--- config.mk ---
export PLATFORM = ihp-sg13g2
export DESIGN_NAME = mem_bus_arbiter
export DESIGN_NICKNAME = d
export VERILOG_FILES = /design/src/rtl/mem_bus_arbiter.sv
export SDC_FILE = /design/constraint.sdc
export NUM_CORES = 1
export LEC_CHECK = 0
export BUFFER_PORTS_ARGS = -buffer_cell sg13g2_buf_2
export CORE_MARGIN = 24
export CORE_UTILIZATION = 40
export DETAILED_ROUTE_END_ITERATION = 8
export PLACE_DENSITY = 0.66
export SLEW_MARGIN = 30
export SYNTH_ARGS = -nofsm -noshare
export SYNTH_HDL_FRONTEND = slang
export SYNTH_SLANG_ARGS = --single-unit
--- constraint.sdc ---
create_clock -name clk -period 1.2 [get_ports clk]
set_clock_uncertainty 0.05 [all_clocks]
set_input_delay 0 -clock clk [delete_from_list [all_inputs] [get_ports clk]]
set_output_delay 0 -clock clk [all_outputs]
set_load 0.05 [all_outputs]
--- src/rtl/mem_bus_arbiter.sv ---
`default_nettype none
// ============================================================================
// mem_bus_arbiter : alternating I/D arbiter onto one shared memory port.
// Optional busy-state timeout when ARB_TIMEOUT_EN is defined.  Rev 1.0
// ============================================================================
module mem_bus_arbiter #(
  parameter int TIMEOUT_CYCLES = 255
) (
  input  logic        clk,
  input  logic        reset,
  input  logic        i_request_i,
  input  logic [31:0] i_instAddr_i,
  input  logic        i_flush_i,
  output logic        i_dataOk_o,
  output logic [31:0] i_inst_o,
  input  logic        d_request_i,
  input  logic        d_write_i,
  input  logic [31:0] d_addr_i,
  input  logic [63:0] d_writeData_i,
  input  logic [7:0]  d_writeMask_i,
  output logic        d_dataOk_o,
  output logic [63:0] d_readData_o,
  output logic [2:0]  d_writeState_o,
  output logic        mem_req_o,
  output logic        mem_we_o,
  output logic [31:0] mem_addr_o,
  output logic [63:0] mem_wdata_o,
  output logic [7:0]  mem_wmask_o,
  input  logic [63:0] mem_rdata_i,
  input  logic        mem_ack_i,
  output logic        d_error_o
);

  typedef enum logic [1:0] {
    IDLE   = 2'd0,
    I_BUSY = 2'd1,
    D_BUSY = 2'd2,
    RESP   = 2'd3
  } state_e;

  state_e      state_q, state_d;
  logic        last_d_q, last_d_d;
  logic        flush_q, flush_d;
  logic        mem_req_q, mem_req_d;
  logic        mem_we_q, mem_we_d;
  logic [31:0] mem_addr_q, mem_addr_d;
  logic [63:0] mem_wdata_q, mem_wdata_d;
  logic [7:0]  mem_wmask_q, mem_wmask_d;
  logic        i_ok_q, i_ok_d;
  logic [31:0] i_inst_q, i_inst_d;
  logic        d_ok_q, d_ok_d;
  logic [63:0] d_rdata_q, d_rdata_d;
  logic [2:0]  d_wstate_q, d_wstate_d;

  logic i_req_eff;
  logic grant_d;
  logic grant_i;
  logic i_flushed;

  assign i_req_eff = i_request_i && !i_flush_i;
  // Data wins a tie unless it won the previous grant.
  assign grant_d   = d_request_i && (!i_req_eff || !last_d_q);
  assign grant_i   = i_req_eff && (!d_request_i || last_d_q);
  assign i_flushed = flush_q || i_flush_i;

`ifdef ARB_TIMEOUT_EN
  localparam int         CNT_W     = (TIMEOUT_CYCLES > 1) ? $clog2(TIMEOUT_CYCLES + 1) : 1;
  localparam logic [CNT_W-1:0] CNT_LIMIT = CNT_W'(TIMEOUT_CYCLES - 1);

  logic [CNT_W-1:0] cnt_q, cnt_d;
  logic             d_err_q, d_err_d;
`else
  logic [31:0] unused_timeout_w;
  assign unused_timeout_w = 32'(TIMEOUT_CYCLES);
`endif

  always_comb begin
    state_d     = state_q;
    last_d_d    = last_d_q;
    flush_d     = flush_q;
    mem_req_d   = mem_req_q;
    mem_we_d    = mem_we_q;
    mem_addr_d  = mem_addr_q;
    mem_wdata_d = mem_wdata_q;
    mem_wmask_d = mem_wmask_q;
    i_ok_d      = 1'b0;
    i_inst_d    = i_inst_q;
    d_ok_d      = 1'b0;
    d_rdata_d   = d_rdata_q;
    d_wstate_d  = 3'b000;

    case (state_q)
      IDLE: begin
        if (grant_d) begin
          state_d     = D_BUSY;
          last_d_d    = 1'b1;
          mem_req_d   = 1'b1;
          mem_we_d    = d_write_i;
          mem_addr_d  = d_addr_i;
          mem_wdata_d = d_writeData_i;
          mem_wmask_d = d_writeMask_i;
        end else if (grant_i) begin
          state_d     = I_BUSY;
          last_d_d    = 1'b0;
          flush_d     = 1'b0;
          mem_req_d   = 1'b1;
          mem_we_d    = 1'b0;
          mem_addr_d  = i_instAddr_i;
          mem_wdata_d = 64'd0;
          mem_wmask_d = 8'd0;
        end
      end
      I_BUSY: begin
        // A flush lets the bus cycle finish but swallows its result.
        flush_d = i_flushed;
        if (mem_ack_i) begin
          state_d   = RESP;
          mem_req_d = 1'b0;
          if (!i_flushed) begin
            i_ok_d   = 1'b1;
            i_inst_d = mem_addr_q[2] ? mem_rdata_i[63:32] : mem_rdata_i[31:0];
          end
        end
      end
      D_BUSY: begin
        if (mem_ack_i) begin
          state_d   = RESP;
          mem_req_d = 1'b0;
          if (mem_we_q) begin
            d_wstate_d = 3'b111;
          end else begin
            d_ok_d    = 1'b1;
            d_rdata_d = mem_rdata_i;
          end
        end
      end
      default: begin
        state_d = IDLE;
      end
    endcase

`ifdef ARB_TIMEOUT_EN
    cnt_d   = '0;
    d_err_d = 1'b0;
    if ((state_q == I_BUSY || state_q == D_BUSY) && !mem_ack_i) begin
      if (cnt_q == CNT_LIMIT) begin
        state_d   = IDLE;
        mem_req_d = 1'b0;
        d_err_d   = (state_q == D_BUSY);
      end else begin
        cnt_d = cnt_q + 1'b1;
      end
    end
`endif
  end

  always_ff @(posedge clk) begin
    if (reset) begin
      state_q     <= IDLE;
      last_d_q    <= 1'b0;
      flush_q     <= 1'b0;
      mem_req_q   <= 1'b0;
      mem_we_q    <= 1'b0;
      mem_addr_q  <= 32'd0;
      mem_wdata_q <= 64'd0;
      mem_wmask_q <= 8'd0;
      i_ok_q      <= 1'b0;
      i_inst_q    <= 32'd0;
      d_ok_q      <= 1'b0;
      d_rdata_q   <= 64'd0;
      d_wstate_q  <= 3'b000;
`ifdef ARB_TIMEOUT_EN
      cnt_q       <= '0;
      d_err_q     <= 1'b0;
`endif
    end else begin
      state_q     <= state_d;
      last_d_q    <= last_d_d;
      flush_q     <= flush_d;
      mem_req_q   <= mem_req_d;
      mem_we_q    <= mem_we_d;
      mem_addr_q  <= mem_addr_d;
      mem_wdata_q <= mem_wdata_d;
      mem_wmask_q <= mem_wmask_d;
      i_ok_q      <= i_ok_d;
      i_inst_q    <= i_inst_d;
      d_ok_q      <= d_ok_d;
      d_rdata_q   <= d_rdata_d;
      d_wstate_q  <= d_wstate_d;
`ifdef ARB_TIMEOUT_EN
      cnt_q       <= cnt_d;
      d_err_q     <= d_err_d;
`endif
    end
  end

  assign mem_req_o      = mem_req_q;
  assign mem_we_o       = mem_we_q;
  assign mem_addr_o     = mem_addr_q;
  assign mem_wdata_o    = mem_wdata_q;
  assign mem_wmask_o    = mem_wmask_q;
  assign i_dataOk_o     = i_ok_q;
  assign i_inst_o       = i_inst_q;
  assign d_dataOk_o     = d_ok_q;
  assign d_readData_o   = d_rdata_q;
  assign d_writeState_o = d_wstate_q;
`ifdef ARB_TIMEOUT_EN
  assign d_error_o      = d_err_q;
`else
  assign d_error_o      = 1'b0;
`endif

endmodule
`default_nettype wire

--- ihp-sg13g2_excerpts/config.mk ---
# Excerpt of ihp-sg13g2/config.mk
# A value set with ?= is a default, which the design's own settings replace.
export DONT_USE_CELLS += \
sg13g2_lgcp_1 \
sg13g2_sighold \
sg13g2_slgcp_1 \
sg13g2_dfrbp_2
export IO_PLACER_V ?= Metal2
export IO_PLACER_H ?= Metal3
export CORE_MARGIN ?= 17.5
export PLACE_DENSITY ?= 0.65
export MIN_ROUTING_LAYER    ?= Metal2
export MAX_ROUTING_LAYER    ?= Metal5
--- ihp-sg13g2_excerpts/tech.lef ---
# Excerpt of ihp-sg13g2/lef/sg13g2_tech.lef
LAYER Metal1
  TYPE ROUTING ;
  DIRECTION HORIZONTAL ;
  PITCH 0.42 ;
  WIDTH 0.16 ;
END Metal1
LAYER Metal2
  TYPE ROUTING ;
  DIRECTION VERTICAL ;
  PITCH 0.48 ;
  WIDTH 0.20 ;
END Metal2
LAYER Metal3
  TYPE ROUTING ;
  DIRECTION HORIZONTAL ;
  PITCH 0.42 ;
  WIDTH 0.20 ;
END Metal3
LAYER Metal4
  TYPE ROUTING ;
  DIRECTION VERTICAL ;
  PITCH 0.48 ;
  WIDTH 0.20 ;
END Metal4
LAYER Metal5
  TYPE ROUTING ;
  DIRECTION HORIZONTAL ;
  PITCH 0.42 ;
  WIDTH 0.20 ;
END Metal5
# Excerpt of ihp-sg13g2/lef/sg13g2_stdcell.lef
SITE CoreSite
  CLASS CORE ;
  SIZE 0.48 BY 3.78 ;
END CoreSite
--- ihp-sg13g2_excerpts/setRC.tcl ---
# Excerpt of ihp-sg13g2/setRC.tcl
# kohm/um and pF/um, for estimates until the routed wires are extracted.
set_layer_rc -layer Metal2 -resistance 2.53519E-03 -capacitance 1.69121E-04
set_layer_rc -layer Metal3 -resistance 1.54329E-03 -capacitance 1.82832E-04
set_layer_rc -layer Metal4 -resistance 6.31424E-04 -capacitance 1.66454E-04
set_layer_rc -layer Metal5 -resistance 6.84051E-04 -capacitance 8.57431E-05
set_wire_rc -signal -resistance 2.07259E-03 -capacitance 1.73072E-04
set_wire_rc -clock -resistance 2.48603E-03 -capacitance 1.44812E-04
--- ihp-sg13g2_excerpts/cells.lib ---
/* Excerpt of the cell library that the flow read, with its values unchanged. It holds, for a
   selection of cell families, the type with the most total area after synthesis of run 1. It also
   covers part of the worst setup path after synthesis of run 1. Some of that path's arcs have their
   delay table, with only the index points near the path's slews and loads. Of an arc's conditions,
   only those that set its delay on the path are kept. The other tables are samples, cut to their
   first index points. Everything else is left out. */
/* ihp-sg13g2/lib/sg13g2_stdcell_typ_1p20V_25C.lib */
library (sg13g2_stdcell_typ_1p20V_25C) {
  delay_model : table_lookup;
  capacitive_load_unit (1,pf);
  leakage_power_unit : "1pW";
  time_unit : "1ns";
  voltage_unit : "1V";
  input_threshold_pct_fall : 50;
  input_threshold_pct_rise : 50;
  nom_temperature : 25;
  nom_voltage : 1.2;
  output_threshold_pct_fall : 50;
  output_threshold_pct_rise : 50;
  slew_lower_threshold_pct_fall : 20;
  slew_lower_threshold_pct_rise : 20;
  slew_upper_threshold_pct_fall : 80;
  slew_upper_threshold_pct_rise : 80;
  operating_conditions (sg13g2_stdcell_typ_1p20V_25C) {
    process : 1;
    temperature : 25;
    voltage : 1.2;
  }
  lu_table_template (TIMING_DELAY_7x7ds1) {
    variable_1 : input_net_transition;
    variable_2 : total_output_net_capacitance;
  }
  power_lut_template (passive_POWER_7x1ds1) {
    variable_1 : input_transition_time;
  }
  cell (sg13g2_a21oi_1) {
    area : 9.072;
    cell_leakage_power : 114.477;
    pin (Y) {
      direction : "output";
      function : "!((A1*A2)+B1)";
      max_capacitance : 0.3;
    }
    pin (A1) {
      direction : "input";
      capacitance : 0.00301392;
    }
    pin (A2) {
      direction : "input";
      capacitance : 0.00304949;
    }
    pin (B1) {
      direction : "input";
      capacitance : 0.00287829;
    }
  }
  cell (sg13g2_buf_1) {
    area : 7.2576;
    pin (X) {
      direction : "output";
      function : "A";
      max_capacitance : 0.3;
      timing () {
        related_pin : "A";
        timing_sense : positive_unate;
        timing_type : combinational;
        cell_rise (TIMING_DELAY_7x7ds1) {
          index_1 ("0.0966, 0.174, 0.3294");
          index_2 ("0.001, 0.0234, 0.039, 0.0648");
          values ( \
            "0.0829743, 0.149228, 0.192875, 0.26469", \
            "0.103788, 0.170779, 0.214343, 0.286279", \
            "0.132908, 0.202704, 0.246186, 0.317797" \
          );
        }
      }
    }
    pin (A) {
      direction : "input";
      capacitance : 0.00226339;
    }
  }
  cell (sg13g2_dfrbpq_1) {
    area : 48.9888;
    cell_leakage_power : 510.516;
    pin (Q) {
      direction : "output";
      function : "IQ";
      max_capacitance : 0.3;
      timing () {
        related_pin : "CLK";
        timing_sense : non_unate;
        timing_type : rising_edge;
        cell_rise (TIMING_DELAY_7x7ds1) {
          index_1 ("0.0186, 0.0966, 0.174");
          index_2 ("0.039, 0.0648");
          values ( \
            "0.264872, 0.336742", \
            "0.303134, 0.374646", \
            "0.328671, 0.400172" \
          );
        }
      }
    }
    pin (CLK) {
      direction : "input";
      capacitance : 0.00276968;
      internal_power () {
        rise_power (passive_POWER_7x1ds1) {
          index_1 ("0.0186, 0.0966, 0.174");
          values ( \
            "0.0110468, 0.0106605, 0.0106869" \
          );
        }
      }
    }
    pin (D) {
      direction : "input";
      capacitance : 0.00141962;
    }
    pin (RESET_B) {
      direction : "input";
      capacitance : 0.00508666;
    }
    ff (IQ,IQN) {
      clear : "RESET_B'";
      clocked_on : "CLK";
      next_state : "D";
    }
  }
  cell (sg13g2_mux2_1) {
    area : 18.144;
    cell_leakage_power : 246.339;
    pin (X) {
      direction : "output";
      function : "(!S*A0)+(S*A1)";
      max_capacitance : 0.3;
      timing () {
        related_pin : "S";
        timing_sense : negative_unate;
        timing_type : combinational;
        when : "(A0 * !A1)";
        cell_fall (TIMING_DELAY_7x7ds1) {
          index_1 ("0.174, 0.3294, 0.6408");
          index_2 ("0.001, 0.0234");
          values ( \
            "0.193266, 0.259153", \
            "0.223782, 0.289763", \
            "0.268417, 0.334422" \
          );
        }
      }
    }
    pin (A0) {
      direction : "input";
      capacitance : 0.00278055;
    }
    pin (A1) {
      direction : "input";
      capacitance : 0.00288461;
    }
    pin (S) {
      direction : "input";
      capacitance : 0.00505031;
    }
  }
  cell (sg13g2_nand2_1) {
    area : 7.2576;
    cell_leakage_power : 81.2456;
    pin (Y) {
      direction : "output";
      function : "!(A*B)";
      max_capacitance : 0.3;
    }
    pin (A) {
      direction : "input";
      capacitance : 0.00288593;
    }
    pin (B) {
      direction : "input";
      capacitance : 0.00297812;
    }
  }
  cell (sg13g2_nor2_1) {
    area : 7.2576;
    pin (Y) {
      direction : "output";
      function : "!(A+B)";
      max_capacitance : 0.3;
      timing () {
        related_pin : "B";
        timing_sense : negative_unate;
        timing_type : combinational;
        cell_rise (TIMING_DELAY_7x7ds1) {
          index_1 ("0.0186, 0.0966");
          index_2 ("0.001, 0.0234, 0.039");
          values ( \
            "0.0354437, 0.167884, 0.257977", \
            "0.0583183, 0.203188, 0.293381" \
          );
        }
      }
    }
    pin (A) {
      direction : "input";
      capacitance : 0.00304068;
    }
    pin (B) {
      direction : "input";
      capacitance : 0.00291906;
    }
  }
  cell (sg13g2_nor3_2) {
    area : 16.3296;
    cell_leakage_power : 185.71;
    pin (Y) {
      direction : "output";
      function : "!(A+B+C)";
      max_capacitance : 0.6;
      timing () {
        related_pin : "C";
        timing_sense : negative_unate;
        timing_type : combinational;
        cell_fall (TIMING_DELAY_7x7ds1) {
          index_1 ("0.0186, 0.0966, 0.174");
          index_2 ("0.001, 0.0468");
          values ( \
            "0.0219158, 0.0750388", \
            "0.0433905, 0.121461", \
            "0.0543906, 0.156197" \
          );
        }
      }
    }
    pin (A) {
      direction : "input";
      capacitance : 0.00575969;
    }
    pin (B) {
      direction : "input";
      capacitance : 0.0057518;
    }
    pin (C) {
      direction : "input";
      capacitance : 0.00557185;
    }
  }
}
* Word-level counts from Yosys, hierarchy flattened *
Cells that the tools add are included.

operators by class
  eq/ne operators = 6
  multiplexer cells = 23
  bitwise operators = 5
  reductions and logical operators = 23

operators with widths
  operator                                                               count
  64-bit 2-to-1 mux                                                      2
  32-bit 2-to-1 mux                                                      3
  8-bit 2-to-1 mux                                                       2
  3-bit AND reduction                                                    4
  1-bit 2-to-1 mux                                                       9
  2-bit 2-to-1 mux                                                       3
  2-bit nonzero test                                                     3
  3-bit OR reduction                                                     2
  1-bit NOT                                                              5
  1-bit logical NOT                                                      4
  2-bit != test, second input constant                                   2
  1-bit one-hot mux with 2 select lines                                  2
  2-bit one-hot mux with 2 select lines                                  1
  2-bit AND reduction                                                    2
  1-bit logical AND                                                      3
  1-bit logical OR                                                       3
  3-bit 2-to-1 mux                                                       1
  3-bit != test, second input constant                                   1
  2-bit by 1-bit equality test with 1-bit output, second input constant  1
  2-bit equality test, second input constant                             1
  2-bit logical NOT                                                      1
  2-bit by 1-bit != test with 1-bit output, second input constant        1
  2-bit OR reduction                                                     1

storage, ports and cells
  flip-flop bits (word level) = 211
  input bits = 207
  output and inout bits = 208
  logic and storage cells = 70

* Logic depth before layout (Yosys ltp) *
Gate-level depths: netlist of run 1.

  depth after elaboration = 7
  gate-level depth with buffers = 8
  gate-level depth less buffers = 4

* Worst setup path before layout of run 1 *
OpenSTA, ideal clock, no wires.

  path type = register to register
  from = register mem_addr_q[2] (netlist: mem_addr_o[2])
  to = register i_inst_q[10] (netlist: i_inst_o[10])
  setup time = 0.131 ns
  arrival = 1.008 ns
  data required time = 1.019 ns
  setup slack = 0.011 ns
  cell stages (with the launch flop) = 6
  buffers on the path = 2
  period minus slack after synthesis = 1.189 ns
  path through = dfrbpq_1 > buf_1 > buf_1 > mux2_1 > nor2_1 > nor3_2

on the way
  cells in the longest elaborated chain, start to end = 1

RTL lines
  what                    RTL line  source
  from (decl)             46        logic [31:0] mem_addr_q, mem_addr_d;
  from (signal assigned)  182       mem_addr_q <= mem_addr_d;
  32-bit 2-to-1 mux       121       i_inst_d = mem_addr_q[2] ? mem_rdata_i[63:32] : mem_rdata_i[31:0];
  to (signal assigned)    186       i_inst_q <= i_inst_d;
  to (decl)               50        logic [31:0] i_inst_q, i_inst_d;

No other way between the ends.
A chain may end at the register's enable or synchronous reset.

* Worst setup path in the final report of run 1 *
  from = register state_q[1]
  to = register mem_wdata_q[43] (netlist: mem_wdata_o[43])

on the way
  cells in the longest elaborated chain, start to end = 2

RTL lines
  what                                  RTL line  source
  from (decl)                           41        state_e state_q, state_d;
  from (signal assigned)                177       state_q <= state_d;
  2-bit logical NOT                     92        case (state_q)
  2-bit AND reduction (no source line)  n/a
  to (signal assigned)                  183       mem_wdata_q <= mem_wdata_d;
  to (decl)                             47        logic [63:0] mem_wdata_q, mem_wdata_d;

No other way between the ends.

* Cells and area after synthesis of run 1, for the excerpt's cell types *
cells by type
  cell type                      count  area of all instances (um^2)
  dfrbpq_1                       209    10,238.7
  nand2_1                        236    1,712.8
  a21oi_1                        173    1,569.5
  mux2_1                         32     580.6
  nor3_2                         31     506.2
  buf_1                          46     333.8
  nor2_1                         39     283.0
  types not in the excerpt (21)  241    2,545.6
  total                          1,007  17,770.2

* Worst setup path after synthesis of run 1, arc by arc *
OpenSTA, ideal clock, no wires.

start of the path
  path type = register to register
  launch clock arrival = 0.0000 ns

arc by arc
  cell type  arc     edge in and out  slew at the input (ns)  fanout  load capacitance (pF)  cell delay (ns)
  dfrbpq_1   CLK->Q  rise->rise       0.0000                  2       0.0523                 0.2928
  buf_1      A->X    rise->rise       0.2189                  6       0.0222                 0.1763
  buf_1      A->X    rise->rise       0.1006                  10      0.0510                 0.2273
  mux2_1     S->X    rise->fall       0.2150                  1       0.0028                 0.2068
  nor2_1     B->Y    fall->rise       0.0344                  1       0.0057                 0.0686
  nor3_2     C->Y    rise->fall       0.0682                  1       0.0014                 0.0362

at the end point
  arrival = 1.0080 ns
  data required time = 1.0193 ns
  setup slack = 0.0113 ns

==> metrics.md, run 1 <==
| Metric | Value |
|---|---|
| Status | complete, no violations |
| Die area | between 60000 and 70000 um2 |
| Core Region | 43800 um2 |
| Ys flop type | dfrbpq_1 |
| Pin count of the biggest net entering global routing | 9 |
| Cell variety after synth | 28 |
| Setup-failing EPs final | 0 |
| Hold Violations, Final | 0 |
| Syn avg cell area | 17.6 um2 |
| Period utilisation layout | a little over nine tenths |
| Wire per inst | between 30 and 40 um |
| Worst path max stage delay | 0.20 ns |
| Rows | 55 |
| Max Cap Viol | 0 |
| Final Power | around 19 mW |
| Critical Path Start Type | flip-flop |
| Clock-pin slew on the worst setup and hold paths | 0.03 ns |
| Share of layout cells above drive strength 1 | 30.6% |
| Max-fanout violation count | 0 |
| Peak VDD IR | approximately 0.042 V |
| Antenna-violating nets left | 0 |
| Slew margin rel. | 91.1% |
| Crit path kind | reg2reg |
| Most Frequent Cell on Critical Path | a21oi_2 |
| Die Y | 259 um |
| #FFs+latches synth | 209 |
| Hold crit path type | in2reg |
| Max stage delay cell, worst path | dfrbpq_2 |
| Worst Path Arrival | 1.27 ns |
| First-pass GRT wire length | 83.8 mm |
| Post-Syn Instances | 1007 |
| Power per cell area | 666 nW/um2 |
| Drt initial violations | roughly 740 |
| Worst Path Max Fanout | 8 |
| TritonCTS clock tree | built |
| Gr usage total | around 11% |
| Layout area overhead | 61.6% |
| Post-Syn Area | 17800 um2 |
| Ranking of synthesized cells by area | dfrbpq_1 (58%), nand2_1 (9.6%), a21oi_1 (8.8%) |
| CTS sink cnt | 209 |
| Syn. warnings | 1 |
| Latest clock arrival within the worst-skew pair | 0.30 ns |
| Fin. max-slew vios | 0 |
| CTS root buf | buf_8 |
| Initial Utilization | 40.6% |
| Drt drc | 0 |
| CP required | roughly 1.3 ns |
| Well tap count | 0 |
| Achievable Freq | 865 MHz |
| Synth top cells by count | nand2_1 (236), dfrbpq_1 (209), a21oi_1 (173) |
| Pre-antenna DRT Iters | 4 |
| CTS Buf Count | 32 |
| CP cell instances | or2_2, a21oi_2, buf_8, buf_2, nand3_1, a21oi_2 |
| Clock buffer depth | 3 |
| Via count | 10500 |
| Antenna diode count | 0 |
| Final Critical Period | 1.16 ns |
| Worst-Margin Slew | 0.224 ns |
| Worst Setup End Kind | flip-flop |
| Final Net Count | 2152 |
| RSZ-0062 raised after global routing | yes |
| Area fraction of the dominant cell type after synthesis | 57.6% |
| Synth area leader | dfrbpq_1 |
| CP bufs+invs | 2 |
| PortBufs | 413 |
| Top-level port count | 415 |
| H-tree levels | 2 |
| Die X | ~260 um |
| Vias/cell | 5.42 |
| Seq/Total Area, Yosys | between 50 and 60% |
| Initial antenna violation count | 0 |
| Finished Core Util | 65.5% |
| Cell class contributing the biggest share of worst-path delay | simple AND/OR/NAND/NOR gates |
| Static Leak | 1200 nW |
| Most common cell in the netlist | nand2_1 |
| Post-Route WL | 58.9 mm |
| Routability cong. | about 0.61 |
| DP Wirelength | 42.8 mm |
| Grt ovf | 0 |
| Number of global-route vias before repair | 11000 |
-- layout by cell type, fill, tap and decap left out, types with 17 or more instances in the layout --
master         instances
buf_2                442
nand2_1              233
tiehi                209
dfrbpq_1             207
dlygate4sd3_1        205
a21oi_1              170
buf_1                 97
nand3_1               73
inv_1                 37
nor2_1                37
nor2_2                32
mux2_1                32
a221oi_1              32
nor3_2                31
buf_8                 31
buf_16                29
buf_4                 17
-- cell type report --
cell class,count,area [um2]
clock inverters,1,5.44
clock buffers,34,1430
tie cells,210,1520
fillers,2020,15100
inverters,36,196
repair buffers,787,8920
multi-input cells,669,6390
flip-flops and latches,209,10200
-- per-layer routing --
| layer | vias to the layer above | GRT usage (%) | share of wire (%) | wire, um |
|---|---|---|---|---|
| Metal1 | 5219 | - | - | - |
| Metal2 | 4929 | 26.5 | 49 | 28900 |
| Metal3 | 385 | 18.3 | 46 | 27000 |
| Metal4 | 6 | 0.844 | 5.2 | 3060 |
| Metal5 | - | 0 | 0.044 | 26 |
-- registers in the layout, summed over array words and instances (netlist names) --
name,cells
d_readData_o,64
mem_wdata_o,64
i_inst_o,32
mem_addr_o,32
mem_wmask_o,8
state_q,2
d_dataOk_o,1
d_writeState_o,1
flush_q,1
i_dataOk_o,1
last_d_q,1
mem_req_o,1
mem_we_o,1
-- power by group --
group	total, mW	internal [mW]	switching [mW]
Clock	5.87	3.80	2.07
Combinational	3.13	1.35	1.79
Sequential	10.1	9.96	0.167
-- per-stage QoR --
stage | cell area, um2 | setup TNS, ns | hold slack [ns] | worst slack [ns] | cells
floorplan | 19300 | 0 | 0.0558 | 0.0113 | 1215
global placement | 23700 | 0 | 0.128 | 0.0801 | 1698
detailed placement | 23700 | -0.605 | 0.133 | -0.0844 | 1700
CTS | 28600 | -0.000270 | 0.00822 | -0.000270 | 1942
global route | 28700 | -0.00497 | 0.00623 | -0.00436 | 1946
finish | 28700 | 0 | 0.0172 | 0.0444 | 1946
-- kinds of logic (layout without fill, tap and decap cells) --
group,count (synthesis),count (layout),synth area share (%)
AND/OR/NAND/NOR,423,423,20.5
other,2,210,0.0817
AO/OA/AOI/OAI,214,214,12.0
flip-flops,209,209,57.6
multiplexers,32,32,3.27
buffers and inverters,127,858,6.59
-- path summary, 6_finish.rpt --
kind	from	to	slack, ns	cells after the start
setup / recovery	state_q[1]	mem_wdata_o[43]	0.04	6
hold / removal	i_flush_i	flush_q	0.02	4
setup reg to reg	state_q[1]	mem_wdata_o[43]	0.04	6
hold reg to reg	mem_wmask_o[5]	mem_wmask_o[5]	0.24	2
-- worst min-delay path: stages --
cell and delay, ns:
buf_2 0.09, nor2b_1 0.08, o21ai_1 0.10, a21oi_1 0.06
-- what timing repair did --
action                                 4_1_cts  5_1_grt
pin swaps                                    0        5
setup endpoints to repair                   11      128
resized for setup                            3       30
hold buffers                               205        0
setup buffers                                2        4
endpoints found under the hold margin      205        0
Power figures use the tool's default switching activity.
==> inputs of run 2 (changes only) <==
--- a/config.mk
+++ b/config.mk
@@ -10,6 +10,7 @@
 export CORE_UTILIZATION = 40
 export DETAILED_ROUTE_END_ITERATION = 8
 export PLACE_DENSITY = 0.66
+export RECOVER_POWER = 50
 export SLEW_MARGIN = 30
 export SYNTH_ARGS = -nofsm -noshare
 export SYNTH_HDL_FRONTEND = slang
==> metrics.md, run 2 (synthesis gave the netlist of run 1 again) <==
| Metric | Value |
|---|---|
| Worst Setup End Kind | flip-flop |
| Fin. max-slew vios | 0 (unchanged) |
| Rows | 55 (unchanged) |
| Worst r2r dst | mem_wdata_o[43] |
| Die Y | 259 um (unchanged) |
| Period utilisation layout | 95.8% (-0.48 points) |
| Max stage delay cell, worst path | dfrbpq_2 |
| RSZ-0062 raised after global routing | yes |
| Finished Core Util | 64.7% (-0.82 points) |
| Pin count of the biggest net entering global routing | 9 (unchanged) |
| Clock buffer depth | 3 (unchanged) |
| Fillers | 2138 (+5.8%) |
| Cell class contributing the biggest share of worst-path delay | simple AND/OR/NAND/NOR gates |
| Slack of the critical path | 0.0501 ns (+0.00573 ns) |
| Share of layout cells above drive strength 1 | 20.4% (-10 points) |
| Antenna-violating nets left | 0 (unchanged) |
| CP bufs+invs | 2 (unchanged) |
| Achievable Freq | 870 MHz (+0.50%) |
| Most Frequent Cell on Critical Path | a21oi_2 |
| Slew margin rel. | 88.7% (-2.4 points) |
| Max Cap Viol | 0 (unchanged) |
| Power per cell area | 671 nW/um2 (+0.76%) |
| Initial Utilization | 40.6% (unchanged) |
| Latest clock arrival within the worst-skew pair | 0.30 ns (about the same) |
| RR Startpoint | state_q[1] |
| Top-level port count | 415 (unchanged) |
| Initial antenna violation count | 0 (unchanged) |
| Gr usage total | 11.2% (unchanged) |
| Well tap count | 0 (unchanged) |
| Layout area overhead | 59.5% |
| Vias/cell | 5.43 (+0.31%) |
| Crit path kind | reg2reg |
| Final Critical Period | 1.15 ns (-0.00573 ns) |
| Clock-pin slew on the worst setup and hold paths | 0.03 ns (about the same) |
| DP Wirelength | 42.8 mm (unchanged) |
| HP Start | i_flush_i |
| Setup-failing EPs final | 0 (unchanged) |
| R2r worst-path depth | 6 (unchanged) |
| Critical Path Start Type | flip-flop |
| Via count | 10600 (+0.31%) |
| Max-fanout violation count | 0 (unchanged) |
| Die area | 67000 um2 (unchanged) |
| CTS root buf | buf_8 |
| Pre-CTS setup slack | -0.0844 ns (unchanged) |
| Wire per inst | 30.2 um (-0.30%) |
| Peak VDD IR | 0.0420 V (-0.75%) |
| Status | complete, no violations |
| CTS Buf Count | 32 (unchanged) |
| Hold path depth | 4 (unchanged) |
| Drt initial violations | 789 (+7.1%) |
| CP cell instances | or2_2, a21oi_2, buf_8, buf_2, nand3_1, a21oi_2 |
| Grt ovf | 0 (unchanged) |
| First-pass GRT wire length | 83.8 mm (unchanged) |
| Drt drc | 0 (unchanged) |
| Hold Violations, Final | 0 (unchanged) |
| Die X | 259 um (unchanged) |
| Worst Path Arrival | 1.26 ns (about the same) |
| Most common cell after layout, fill and taps aside | buf_1 |
| Final Net Count | 2152 (unchanged) |
| Reg-to-reg slack, setup | 0.05 ns (about the same) |
| Final Power | 19.0 mW (-0.50%) |
| Post-Route WL | 58.7 mm (-0.30%) |
| CTS sink cnt | 209 (unchanged) |
| Pre-antenna DRT Iters | 5 (+1) |
| Most frequent cells in the layout | buf_1 (295), buf_2 (244), nand2_1 (233), tiehi (209), dfrbpq_1 (207) |
| Worst path max stage delay | 0.20 ns (about the same) |
| H-tree levels | 2 (unchanged) |
| Hold crit path type | in2reg |
| TNS Setup | 0 ns (unchanged) |
| Worst Path Max Fanout | 8 (unchanged) |
| PortBufs | 413 (unchanged) |
| Antenna diode count | 0 (unchanged) |
| Worst-Margin Slew | 0.284 ns (+0.0606 ns) |
| Number of global-route vias before repair | 11000 (unchanged) |
| TritonCTS clock tree | built |
| CP required | 1.31 ns (about the same) |
| Core Region | 43800 um2 (unchanged) |
| Static Leak | 1200 nW (-0.66%) |
| Worst Hold End | flush_q |
| Routability cong. | 0.608 (unchanged) |
-- run 2: repair_timing --
item                                   in CTS  in global routing
setup buffers                               2                  4
setup endpoints to repair                  11                128
pin swaps                                   0                  5
gates resized for setup                     3                 30
hold buffers                              205                  0
endpoints found under the hold margin     205                  0
-- run 2: per-layer routing --
| layer | up-vias | wire length [um] | GRT usage (%) | part of all wire [%] |
|---|---|---|---|---|
| Metal4 | 4 | 2660 | 0.844 | 4.5 |
| Metal5 | - | 11 | 0 | 0.019 |
| Metal3 | 361 | 27100 | 18.3 | 46 |
| Metal2 | 4985 | 28900 | 26.5 | 49 |
| Metal1 | 5222 | - | - | - |
-- run 2: worst reg2reg max path: stages, from the launching register on --
cell and delay [ns]:
dfrbpq_2 0.20, or2_2 0.15, a21oi_2 0.12, buf_8 0.12
buf_2 0.13, nand3_1 0.12, a21oi_2 0.12
-- run 2: worst max-delay path by stage --
stage,endpoint,from,cells after the start
after CTS,d_readData_o[37],state_q[0],6
after detailed placement,mem_addr_o[7],state_q[1],8
after global routing,mem_wdata_o[35],state_q[1],9
after floorplan,i_inst_o[10],mem_addr_o[2],5
final,mem_wdata_o[43],state_q[1],6
after global placement,mem_addr_o[4],state_q[1],7
-- run 2: area by class of cell --
type	instances	area, um2	area share, %
Inverter	36	196	0.691
Clock buffer	34	1430	5.06
Multi-Input combinational cell	669	6390	22.5
Timing Repair Buffer	787	8560	30.2
Tie cell	210	1520	5.38
Clock inverter	1	5.44	0.0192
Sequential cell	209	10200	36.1
-- run 2: where the power goes --
group / total, mW / switching, mW / internal [mW]
registers: 10.1 / 0.162 / 9.96
logic: 3.05 / 1.78 / 1.26
clock network: 5.86 / 2.07 / 3.80
-- run 2: per-stage QoR --
step / hold slack (ns) / std cells / instance area, um2
floorplan: 0.0558 / 1215 / 19300
global placement: 0.128 / 1698 / 23700
finish: 0.0171 / 1946 / 28400
global route: 0.00618 / 1946 / 28400
CTS: 0.00822 / 1942 / 28600
detailed placement: 0.133 / 1700 / 23700
==> inputs of run 3 (changes only) <==
--- a/config.mk
+++ b/config.mk
@@ -6,10 +6,13 @@
 export NUM_CORES = 1
 export LEC_CHECK = 0
 export BUFFER_PORTS_ARGS = -buffer_cell sg13g2_buf_2
-export CORE_MARGIN = 24
-export CORE_UTILIZATION = 40
+export CELL_PAD_IN_SITES_DETAIL_PLACEMENT = 0
+export CELL_PAD_IN_SITES_GLOBAL_PLACEMENT = 2
+export CORE_ASPECT_RATIO = 0.9
+export CORE_MARGIN = 30
+export CORE_UTILIZATION = 32
 export DETAILED_ROUTE_END_ITERATION = 8
-export PLACE_DENSITY = 0.66
+export PLACE_DENSITY = 0.81
 export RECOVER_POWER = 50
 export SLEW_MARGIN = 30
 export SYNTH_ARGS = -nofsm -noshare
==> metrics.md, run 3 (synthesis gave the netlist of run 1 again) <==
| Metric | Value |
|---|---|
| Gr usage total | 8.68% (-2.5 points) |
| Pre-CTS setup slack | -0.0906 ns (-0.00617 ns) |
| Post-Route WL | 60.2 mm (+2.4%) |
| Die area | 87400 um2 (+31%) |
| Max Cap Viol | 0 (unchanged) |
| Worst path max stage delay | 0.36 ns (+0.16 ns) |
| Achievable Freq | 866 MHz (-0.46%) |
| Most Frequent Cell on Critical Path | buf_8 |
| Share of layout cells above drive strength 1 | 31.0% (+11 points) |
| Pin count of the biggest net entering global routing | 9 (unchanged) |
| Worst Path Max Fanout | 8 (unchanged) |
| CP bufs+invs | 6 (+4) |
| Die X | 308 um (+19%) |
| Metal2 Wirelength | 30.2 mm (+4.4%) |
| Latest clock arrival within the worst-skew pair | 0.30 ns (about the same) |
| Slack of the critical path | 0.0448 ns (-0.00531 ns) |
| Sequential power share | 52.6% (-0.6 points) |
| Fin. max-slew vios | 0 (unchanged) |
| DP Area | 23900 um2 (+0.50%) |
| Setup-failing EPs final | 0 (unchanged) |
| Finished Cell Area | 28800 um2 (+1.7%) |
| Via count | 9977 (-5.6%) |
| CTS sink cnt | 209 (unchanged) |
| RSZ-0062 raised after global routing | yes |
| Initial Utilization | 32.1% (-8.5 points) |
| DP Cell Count | 1693 (-0.41%) |
| CTS Buf Count | 32 (unchanged) |
| Final Critical Period | 1.16 ns (+0.00531 ns) |
| Top-level port count | 415 (unchanged) |
| Status | complete, no violations |
| Power per cell area | 666 nW/um2 (-0.82%) |
| Layout area overhead | 62.2% |
| Well tap count | 0 (unchanged) |
| Pre-antenna DRT Iters | 5 (unchanged) |
| Worst Path Arrival | 1.26 ns (about the same) |
| TNS Setup | 0 ns (unchanged) |
| Clock-pin slew on the worst setup and hold paths | 0.03 ns (about the same) |
| Max stage delay cell, worst path | dlygate4sd3_1 |
| Die Y | 284 um (+9.6%) |
| Worst-Margin Slew | 0.207 ns (-0.0775 ns) |
| CP required | 1.31 ns (about the same) |
| R2r worst-path depth | 8 (+2) |
| Drt initial violations | 413 (-48%) |
| Period utilisation layout | 96.3% (+0.44 points) |
| Metal4 Routed Length | 1.56 mm (-41%) |
| P_sw | 4.04 mW (+0.58%) |
| Sw Ratio | 21.0% (-0.056 points) |
| Slew margin rel. | 91.8% (+3.1 points) |
| H-tree levels | 2 (unchanged) |
| Hold Violations, Final | 0 (unchanged) |
| Wire length on Metal3 | 28.4 mm (+4.6%) |
| DP Wirelength | 48.0 mm (+12%) |
| Core Region | 55300 um2 (+26%) |
| Worst Setup End Kind | flip-flop |
| Final Net Count | 2145 (-0.33%) |
| Pint | 15.2 mW (+0.91%) |
| Critical Path Start Type | primary input |
| Grt ovf | 0 (unchanged) |
| Rows | 59 (+7.3%) |
| PortBufs | 413 (unchanged) |
| Final Power | 19.2 mW (+0.84%) |
| Levels on crit path | 10 (+4) |
| Clock buffer depth | 3 (unchanged) |
| Clock Power Share | 30.8% (about the same) |
| Max-fanout violation count | 0 (unchanged) |
| TritonCTS clock tree | built |
| Initial antenna violation count | 0 (unchanged) |
| Vias/cell | 5.15 (-5.3%) |
| Drt drc | 0 (unchanged) |
| Most frequent cells in the layout | buf_2 (445), nand2_1 (235), tiehi (209), dfrbpq_1 (206), dlygate4sd3_1 (205) |
| Static Leak | 1890 nW (+58%) |
| CTS root buf | buf_8 |
| Most common cell after layout, fill and taps aside | buf_2 |
| First-pass GRT wire length | 85.0 mm (+1.4%) |
| Routability cong. | 0.602 (-0.92%) |
| Crit path kind | in2reg |
| Reg-to-reg slack, setup | 0.06 ns (about the same) |
| Peak VDD IR | 0.00998 V (-76%) |
| Hold crit path type | in2reg |
| Number of global-route vias before repair | 10900 (-0.64%) |
| CP cell instances | dlygate4sd3_1, buf_4, nor2b_1, o21ai_1, buf_2, buf_8, buf_1, buf_8, a21oi_1, a221oi_1 |
| Wire per inst | 31.0 um (+2.8%) |
| Logic pwr share | 16.6% (+0.6 points) |
| Cell class contributing the biggest share of worst-path delay | buffers and inverters |
| Antenna diode count | 0 (unchanged) |
| Fillers | 3097 (+45%) |
| Antenna-violating nets left | 0 (unchanged) |
| Layout Cells excl Fill | 1939 (-0.36%) |
| Hold path depth | 4 (unchanged) |
run 3: final timing paths:
kind                                      start                to
worst max-delay path                  i_flush_i    mem_addr_o[29]
worst min register to register  mem_wdata_o[15]   mem_wdata_o[15]
worst min-delay path            mem_rdata_i[51]  d_readData_o[51]
worst max register to register       state_q[1]    mem_addr_o[29]
run 3: repair_timing:
item,in CTS,in global routing
hold endpoints to repair,207,0
hold buffers,206,0
setup endpoints to repair,17,90
gates resized for setup,7,27
pin swaps,2,12
setup buffers,1,5
run 3: metrics by stage:
stage	hold slack, ns	util, %
finish	0.204	52.1
global route	0.167	52.1
CTS	0.165	51.8
detailed placement	0.132	43.1
global placement	0.130	43.1
floorplan	0.0558	-
run 3: per-layer routing:
metal | part of all wire (%) | track usage, %
Metal2 | 50 | 19.8
Metal3 | 47 | 15.0
Metal4 | 2.6 | 0.316
Metal5 | 0.023 | 0
run 3: power by group through the flow:
stage	Clock (mW)	Combinational (mW)	Sequential, mW
after global routing	6.25	3.40	10.1
after CTS	6.02	3.13	10.1
after floorplan	0	0.926	10.8
after global placement	0	2.68	10.2
final	5.91	3.18	10.1
after detailed placement	0	2.69	10.2
run 3: worst register-to-register path: cells and delay by family, from the launching register on:
kind	cells	stage delay, ns
AOI/OAI and AO/OA	3	0.26
buffers and inverters	4	0.41
DFF	1	0.22
and+or+nand+nor	1	0.05
run 3: area by class of cell:
| cell class | count | area [um2] | share of cell area (%) |
|---|---|---|---|
| sequential | 209 | 10200 | 35.5 |
| timing repair buffer | 780 | 9060 | 31.4 |
| multi-input combinational | 669 | 6360 | 22.1 |
| tie | 210 | 1520 | 5.29 |
| clock buffer | 34 | 1430 | 4.97 |
| inverter | 36 | 196 | 0.680 |
| clock inverter | 1 | 5.44 | 0.0189 |
